--- src/rtl/bti_arb2_if.sv ---
// BTI request and response channels: valid/ready handshake carrying a packed packet.
// The master drives vld/pkt and the slave drives rdy.
interface bti_req_if_t;
  typedef struct packed {
    logic [31:0] addr;
    logic [31:0] wdata;
    logic [3:0]  strb;
    logic        we;
    logic [3:0]  tid;
  } pkt_t;

  logic vld;
  logic rdy;
  pkt_t pkt;

  modport mst (output vld, output pkt, input rdy);
  modport slv (input vld, input pkt, output rdy);
endinterface

interface bti_rsp_if_t;
  typedef struct packed {
    logic [31:0] rdata;
    logic        err;
    logic [3:0]  tid;
  } pkt_t;

  logic vld;
  logic rdy;
  pkt_t pkt;

  modport mst (output vld, output pkt, input rdy);
  modport slv (input vld, input pkt, output rdy);
endinterface

--- src/rtl/bti_arb2.sv ---
// Two-requester BTI arbiter. Grants one requester at a time to a shared slave.
// The grant order is kept in a small source-id FIFO, so that in-order responses
// can be steered back to the requester that issued them.
module bti_arb2 #(
  parameter int OSTD_DEPTH = 2,
  parameter int FIXED_PRI  = 0
) (
  input  logic         clk,
  input  logic         rst,
  bti_req_if_t.slv     s0_req_slv,
  bti_rsp_if_t.mst     s0_rsp_mst,
  bti_req_if_t.slv     s1_req_slv,
  bti_rsp_if_t.mst     s1_rsp_mst,
  bti_req_if_t.mst     m_req_mst,
  bti_rsp_if_t.slv     m_rsp_slv,
  output logic         err_unexp_rsp
);
  localparam int CW = $clog2(OSTD_DEPTH) + 1;
  localparam int AW = (OSTD_DEPTH > 1) ? $clog2(OSTD_DEPTH) : 1;

  logic                  rr_ptr;
  logic                  lock_vld, lock_sel;
  logic [OSTD_DEPTH-1:0] fifo_q;
  logic [AW-1:0]         wr_ptr, rd_ptr;
  logic [CW-1:0]         count;

  logic sel, hsel, full, empty, m_hs, rsp_hs, pop;

  // Pointer advance wraps explicitly so that non-trivial depths and depth 1 both work.
  function automatic logic [AW-1:0] ptr_inc(input logic [AW-1:0] p);
    return (p == AW'(OSTD_DEPTH - 1)) ? '0 : p + 1'b1;
  endfunction

  assign full  = (count == CW'(OSTD_DEPTH));
  assign empty = (count == '0);
  assign hsel  = fifo_q[rd_ptr];

  // Grant select: a stalled grant stays locked, so that the downstream pkt is stable.
  always_comb begin
    sel = 1'b0;
    if (lock_vld)                          sel = lock_sel;
    else if (s0_req_slv.vld && !s1_req_slv.vld) sel = 1'b0;
    else if (s1_req_slv.vld && !s0_req_slv.vld) sel = 1'b1;
    else if (FIXED_PRI != 0)               sel = 1'b0;
    else                                   sel = rr_ptr;
  end

  // Request path: pure function of request-side state, so there is no path from responses.
  assign m_req_mst.vld  = !rst && (s0_req_slv.vld || s1_req_slv.vld) && !full;
  assign m_req_mst.pkt  = sel ? s1_req_slv.pkt : s0_req_slv.pkt;
  assign s0_req_slv.rdy = !rst && m_req_mst.rdy && !full && !sel;
  assign s1_req_slv.rdy = !rst && m_req_mst.rdy && !full &&  sel;
  assign m_hs           = m_req_mst.vld && m_req_mst.rdy;

  // Response path: steer to the FIFO head. A response with an empty FIFO is sunk.
  assign s0_rsp_mst.vld = !rst && !empty && !hsel && m_rsp_slv.vld;
  assign s1_rsp_mst.vld = !rst && !empty &&  hsel && m_rsp_slv.vld;
  assign s0_rsp_mst.pkt = m_rsp_slv.pkt;
  assign s1_rsp_mst.pkt = m_rsp_slv.pkt;
  assign m_rsp_slv.rdy  = !rst && (empty || (hsel ? s1_rsp_mst.rdy : s0_rsp_mst.rdy));
  assign rsp_hs         = m_rsp_slv.vld && m_rsp_slv.rdy;
  assign pop            = rsp_hs && !empty;

  // Arbitration state: round-robin pointer and the stall lock.
  always_ff @(posedge clk) begin
    if (rst) begin
      rr_ptr   <= 1'b0;
      lock_vld <= 1'b0;
      lock_sel <= 1'b0;
    end else begin
      if (m_hs && FIXED_PRI == 0) rr_ptr <= ~sel;
      if (m_req_mst.vld && !m_req_mst.rdy) begin
        lock_vld <= 1'b1;
        lock_sel <= sel;
      end else if (m_hs) begin
        lock_vld <= 1'b0;
      end
    end
  end

  // Outstanding-source FIFO: push on a request handshake, pop on a response handshake.
  always_ff @(posedge clk) begin
    if (rst) begin
      fifo_q <= '0;
      wr_ptr <= '0;
      rd_ptr <= '0;
      count  <= '0;
    end else begin
      if (m_hs) begin
        fifo_q[wr_ptr] <= sel;
        wr_ptr         <= ptr_inc(wr_ptr);
      end
      if (pop) rd_ptr <= ptr_inc(rd_ptr);
      if (m_hs && !pop)      count <= count + 1'b1;
      else if (!m_hs && pop) count <= count - 1'b1;
    end
  end

  // A response with nothing outstanding sets a sticky error that only reset clears.
  always_ff @(posedge clk) begin
    if (rst)                          err_unexp_rsp <= 1'b0;
    else if (m_rsp_slv.vld && empty)  err_unexp_rsp <= 1'b1;
  end
endmodule

--- src/flat_wrapper.sv ---
// flat-port wrapper written by rule: the top's interface ports become plain ports
module bti_arb2_flat 
#(
  parameter int OSTD_DEPTH = 2,
  parameter int FIXED_PRI  = 0
)
  (clk, rst, err_unexp_rsp, s0_req_slv_vld, s0_req_slv_pkt, s0_req_slv_rdy, s0_rsp_mst_vld, s0_rsp_mst_pkt, s0_rsp_mst_rdy, s1_req_slv_vld, s1_req_slv_pkt, s1_req_slv_rdy, s1_rsp_mst_vld, s1_rsp_mst_pkt, s1_rsp_mst_rdy, m_req_mst_vld, m_req_mst_pkt, m_req_mst_rdy, m_rsp_slv_vld, m_rsp_slv_pkt, m_rsp_slv_rdy);
  bti_req_if_t s0_req_slv_i ();
  bti_rsp_if_t s0_rsp_mst_i ();
  bti_req_if_t s1_req_slv_i ();
  bti_rsp_if_t s1_rsp_mst_i ();
  bti_req_if_t m_req_mst_i ();
  bti_rsp_if_t m_rsp_slv_i ();
  input  logic clk;
  input  logic rst;
  output logic err_unexp_rsp;
  input wire logic [$bits(s0_req_slv_i.vld)-1:0] s0_req_slv_vld;
  input wire logic [$bits(s0_req_slv_i.pkt)-1:0] s0_req_slv_pkt;
  output wire logic [$bits(s0_req_slv_i.rdy)-1:0] s0_req_slv_rdy;
  output wire logic [$bits(s0_rsp_mst_i.vld)-1:0] s0_rsp_mst_vld;
  output wire logic [$bits(s0_rsp_mst_i.pkt)-1:0] s0_rsp_mst_pkt;
  input wire logic [$bits(s0_rsp_mst_i.rdy)-1:0] s0_rsp_mst_rdy;
  input wire logic [$bits(s1_req_slv_i.vld)-1:0] s1_req_slv_vld;
  input wire logic [$bits(s1_req_slv_i.pkt)-1:0] s1_req_slv_pkt;
  output wire logic [$bits(s1_req_slv_i.rdy)-1:0] s1_req_slv_rdy;
  output wire logic [$bits(s1_rsp_mst_i.vld)-1:0] s1_rsp_mst_vld;
  output wire logic [$bits(s1_rsp_mst_i.pkt)-1:0] s1_rsp_mst_pkt;
  input wire logic [$bits(s1_rsp_mst_i.rdy)-1:0] s1_rsp_mst_rdy;
  output wire logic [$bits(m_req_mst_i.vld)-1:0] m_req_mst_vld;
  output wire logic [$bits(m_req_mst_i.pkt)-1:0] m_req_mst_pkt;
  input wire logic [$bits(m_req_mst_i.rdy)-1:0] m_req_mst_rdy;
  input wire logic [$bits(m_rsp_slv_i.vld)-1:0] m_rsp_slv_vld;
  input wire logic [$bits(m_rsp_slv_i.pkt)-1:0] m_rsp_slv_pkt;
  output wire logic [$bits(m_rsp_slv_i.rdy)-1:0] m_rsp_slv_rdy;
  assign s0_req_slv_i.vld = s0_req_slv_vld;
  assign s0_req_slv_i.pkt = s0_req_slv_pkt;
  assign s0_req_slv_rdy = s0_req_slv_i.rdy;
  assign s0_rsp_mst_vld = s0_rsp_mst_i.vld;
  assign s0_rsp_mst_pkt = s0_rsp_mst_i.pkt;
  assign s0_rsp_mst_i.rdy = s0_rsp_mst_rdy;
  assign s1_req_slv_i.vld = s1_req_slv_vld;
  assign s1_req_slv_i.pkt = s1_req_slv_pkt;
  assign s1_req_slv_rdy = s1_req_slv_i.rdy;
  assign s1_rsp_mst_vld = s1_rsp_mst_i.vld;
  assign s1_rsp_mst_pkt = s1_rsp_mst_i.pkt;
  assign s1_rsp_mst_i.rdy = s1_rsp_mst_rdy;
  assign m_req_mst_vld = m_req_mst_i.vld;
  assign m_req_mst_pkt = m_req_mst_i.pkt;
  assign m_req_mst_i.rdy = m_req_mst_rdy;
  assign m_rsp_slv_i.vld = m_rsp_slv_vld;
  assign m_rsp_slv_i.pkt = m_rsp_slv_pkt;
  assign m_rsp_slv_rdy = m_rsp_slv_i.rdy;
  bti_arb2 #(.OSTD_DEPTH(OSTD_DEPTH), .FIXED_PRI(FIXED_PRI)) u_core (.clk(clk), .rst(rst), .s0_req_slv(s0_req_slv_i), .s0_rsp_mst(s0_rsp_mst_i), .s1_req_slv(s1_req_slv_i), .s1_rsp_mst(s1_rsp_mst_i), .m_req_mst(m_req_mst_i), .m_rsp_slv(m_rsp_slv_i), .err_unexp_rsp(err_unexp_rsp));
endmodule
--- config.mk ---
export PLATFORM = asap7
export DESIGN_NAME = bti_arb2_flat
export DESIGN_NICKNAME = d
export VERILOG_FILES = /design/src/rtl/bti_arb2_if.sv /design/src/rtl/bti_arb2.sv /design/src/flat_wrapper.sv
export SDC_FILE = /design/constraint.sdc
export NUM_CORES = 1
export LEC_CHECK = 0
export ABC_CLOCK_PERIOD_IN_PS = 160
export BUFFER_PORTS_ARGS = -buffer_cell BUFx4_ASAP7_75t_R
export CORE_UTILIZATION = 29
export CORNER = BC
export DETAILED_ROUTE_END_ITERATION = 10
export PLACE_DENSITY = 0.79
export SLEW_MARGIN = 15
export SYNTH_ARGS = -nofsm -noshare
export SYNTH_HDL_FRONTEND = slang
export SYNTH_SLANG_ARGS = --single-unit
--- constraint.sdc ---
# times in ps, capacitances in fF
create_clock -name clk -period 160 [get_ports clk]
set_input_delay 16 -clock clk [delete_from_list [all_inputs] [get_ports clk]]
set_output_delay 16 -clock clk [all_outputs]
set_load 5 [all_outputs]
# Word level (Yosys, flattened, before mapping)
# Index checks and enable logic that the tools add are counted.
# word_totals
word_cells,70
out_inout_bits,154
reg_bits,10
# classes
bitwise_logic,1
addsub,4
n_reduce_logical,37
n_lt_le_gt_ge,3
n_eq_ne,1
muxes,16
# ops
operator,n
two-way mux 73 bit,1
logical AND 1 bit,22
two-way mux 1 bit,11
logical NOT 1 bit,10
< comparator 1 x 2 -> 1 bit (second input constant),2
two-way mux 2 bit,2
nonzero test 2 bit,2
adder 1 bit (second input constant),2
adder 2 x 1 -> 2 bit (second input constant),1
bitwise mux 2 bit,1
equality test 2 bit (second input constant),1
logical NOT 2 bit,1
logical OR 1 bit,2
subtractor 2 x 1 -> 2 bit (second input constant),1
demux 1 bit (select 1 bit),1
>= comparator 1 bit (second input constant),1
inverter 1 bit,1

# Logic depth before layout (Yosys ltp)
# depth
ltp_word,10
mapped_depth,7

# Worst setup path before layout
# OpenSTA, ideal clock, no wires.
# synth_timing
path_type,flip-flop to output port
start,register u_core.lock_vld
end,output m_req_mst_pkt[13]
path_stages_with_launch,7
t_required_ps,144.0
t_arrival_ps,155.8
path_slack_ps,-11.8
cell_sequence,DFFHQNx1 -> INVx1 -> AND2x2 -> AO21x1 -> BUFx3 -> BUFx2 -> AO21x1
# synth_via
elab_chain_cells,2
# synth_rtl
element,line,text
"start, declared",bti_arb2.sv:22,"logic lock_vld, lock_sel;"
"start signal, assigned",bti_arb2.sv:68,lock_vld <= 1'b0;
"start signal, assigned",bti_arb2.sv:73,lock_vld <= 1'b1;
"start signal, assigned",bti_arb2.sv:76,lock_vld <= 1'b0;
two-way mux 1 bit,bti_arb2.sv:41,if (lock_vld) sel = lock_sel;
two-way mux 73 bit,bti_arb2.sv:50,assign m_req_mst.pkt = sel ? s1_req_slv.pkt : s0_req_slv.pkt;
"end, declared",flat_wrapper.sv:30,output wire logic [$bits(m_req_mst_i.pkt)-1:0] m_req_mst_pkt;
# Every way passes these cells.

# Worst setup path in the final report
# layout_timing
start,register u_core.lock_vld
end,output m_req_mst_pkt[39]
# Same word-level chain as after synthesis.

==> impl_metrics.json <==
{
  "vias": 3445,
  "fill_cells": 506,
  "setup-tns-final_ps": -3583,
  "totalPowerFinal_uw": 1240,
  "first_pass_iters": 4,
  "syn_inst": 314,
  "regArea_um2": 2.95,
  "viasPerCell": 6.14,
  "critical_path.endpoint_type": "primary output",
  "hold_class": "input pin to flip-flop",
  "drc_errors": 0,
  "wl_m2_um": 403,
  "slew_headroom_pct": 87.2,
  "synth_ff_type": "DFFHQNx1",
  "skew_ps": 2.04,
  "dr_wl_m4_um": 200,
  "start_kind": "flip-flop",
  "critPathLaunch": "u_core.lock_vld",
  "rr_startpoint": "u_core.count[0]",
  "dr.first_iter.drc_count": 27,
  "num_rows": 36,
  "min_from": "rst",
  "syn_area_per_cell_um2": 0.0924,
  "cts_inserted_buffers": 3,
  "crit_arrival_ps": 196,
  "core_um2": 96.6,
  "grtUsageTotal_pct": 9.52,
  "required_ps": 144,
  "io_buffers": 233,
  "hpwl_mm": 1.02,
  "fmax_mhz": 4720,
  "dieArea_um2": 144,
  "crit_fanout": 10,
  "drt-total-wl_mm": 1.25,
  "area_growth_pct": 88.4,
  "rsz0062_at_grt": "yes",
  "synthArstFlopShare_pct": 0,
  "maxCapViolCount": 0,
  "irDropWorstVdd_v": 0.00652,
  "place_congestion": 0.561,
  "hold_viol": 0,
  "fin_crit_ps": 212,
  "setup_viol": 78,
  "cts.clk_slew.worst_paths_ps": 16,
  "h-tree-depth": 1,
  "dp_slack_ps": -19.8,
  "yosys.area.top_type": "AND2x2",
  "initial_utilization_pct": 30.1,
  "synth_most_common_cell": "BUFx2",
  "gr-total-overflow": 0,
  "nets": 681,
  "synth_seq_cells": 10,
  "clock-root-buffer": "BUFx2",
  "ant_nets": 0,
  "ys_top_cells_by_count": "BUFx2, AND2x2, AO21x1, DFFHQNx1, INVx1",
  "synth.area.top_cells": "AND2x2, AO21x1, BUFx2, DFFHQNx1, OA21x2",
  "grt_pass1_vias": 3382,
  "yosys_warnings": 1,
  "slew_violations": 0,
  "cts_tree": "done",
  "fin_crit_sh_pct": 132,
  "p_leak_uw": 0.0412,
  "syn-num-nets": 505,
  "drive_above_1_share_pct": 85.7,
  "status": "finished with violations",
  "worst_slew_pin_slew_ps": 41.0,
  "die_h_um": 12.0,
  "ctsHoldBuffers": 0,
  "syn-cell-area_um2": 29.0,
  "crit_type": "flip-flop to primary output",
  "grt_first_pass_wirelength_mm": 1.79,
  "violations": "setup timing",
  "io_pins": 345,
  "ys_seq_area_share_pct": 10.0,
  "netlist.area_leader.share_pct": 23.5,
  "final_cells": 561,
  "dp_cells": 540,
  "wl_m3_um": 473,
  "drt-wirelength-per-cell_um": 2.22,
  "fp.dieW_um": 12.0,
  "clock_latency_ps": 30,
  "p_per_area_nw_per_um2": 22600,
  "cts_buffer_depth": 2,
  "n_antenna_cell": 0,
  "setup_slack_ps": -51.7,
  "r2r_setup_slack_ps": 4,
  "synthDistinctLibCells": 25,
  "multi_input_area_um2": 19.3,
  "cts.sinks": 10,
  "grt_max_degree": 42
}
==> layout by cell type, fill, tap and decap left out, types with 3 or more instances in the layout <==
cell      instances
BUFx4           194
DFFHQNx1          8
NOR2x1            3
AND3x1            5
BUFx6f           46
AND2x4            3
INVx1             8
OA21x2            8
AND2x2           75
BUFx2             3
AO21x2           52
BUFx12f           3
AO21x1           26
OA211x2           4
BUFx4f            4
AOI21x1           4
OAI21x1           3
NAND2x1           4
BUFx3            16
OR3x1             4
==> critical path, stage by stage (launching register included) <==
cell and delay, ps:
DFFHQNx1 39, INVx1 8, AND2x2 17, AOI21x1 8
BUFx6f 18, BUFx6f 18, AND2x2 15, AO21x2 18
BUFx4 22
==> what timing repair did <==
action / CTS / global route
gates resized for setup: 22 / 92
setup endpoints to repair: 79 / 82
pin swaps: 4 / 5
setup buffers: 6 / 5
cloned: 1 / 6
endpoints found under the hold margin: 0 / 0
==> cells by family after synthesis <==
group                    count (synthesis)  share of synthesized area (%)
buffers and inverters                  104                           26.7
AND/OR/NAND/NOR                         99                           30.5
AO/OA/AOI/OAI                           98                           31.2
flip-flops                              10                           10.0
XOR/XNOR                                 2                           1.16
adder cells (fa/ha/maj)                  1                          0.452
==> state kept, by name, summed over array words and instances, names as in the netlist <==
signal                cells
u_core.lock_sel           1
u_core.rr_ptr             1
u_core.err_unexp_rsp      1
u_core.count              2
u_core.lock_vld           1
u_core.wr_ptr             1
u_core.fifo_q             2
u_core.rd_ptr             1
==> final timing paths <==
path | cells after the start | endpoint
worst max-delay path | 8 | m_req_mst_pkt[39]
worst min-delay path | 3 | u_core.fifo_q[1]
worst max register to register | 6 | u_core.count[0]
worst min register to register | 2 | u_core.rr_ptr
==> routing by layer <==
metal / global-route usage (%) / part of all wire, % / vias up
M7: 0 / 0 / -
M6: 2.02 / 1.9 / 0
M5: 5.81 / 12 / 61
M4: 6.14 / 16 / 188
M3: 15.6 / 38 / 313
M2: 18.9 / 32 / 1576
M1: - / - / 1307
==> final cells by class <==
type,count,share of cell area (%)
flip-flops and latches,10,5.39
well taps,72,3.84
multi-input cells,200,35.3
repair buffers,264,53.9
inverters,11,1.01
clock buffers,4,0.613
==> metrics by stage <==
| stage | utilization (%) | hold WS, ps | instance area (um2) |
|---|---|---|---|
| 2_1_floorplan | - | 24.9 | 30.0 |
| 3_3_place_gp | 51.6 | 32.1 | 49.9 |
| 3_5_place_dp | 51.6 | 32.1 | 49.9 |
| 4_1_cts | 53.3 | 10.6 | 51.5 |
| 5_1_grt | 56.6 | 11.6 | 54.7 |
| 6_report | 56.6 | 11.0 | 54.7 |
==> power by group <==
part | switching, uW | leakage, uW | internal [uW]
clock | 36.7 | 0.000217 | 40.2
sequential | 6.75 | 0.00171 | 106
combinational | 443 | 0.0393 | 603
total | 487 | 0.0412 | 749
Note: power is estimated with default switching activity, not from simulation.
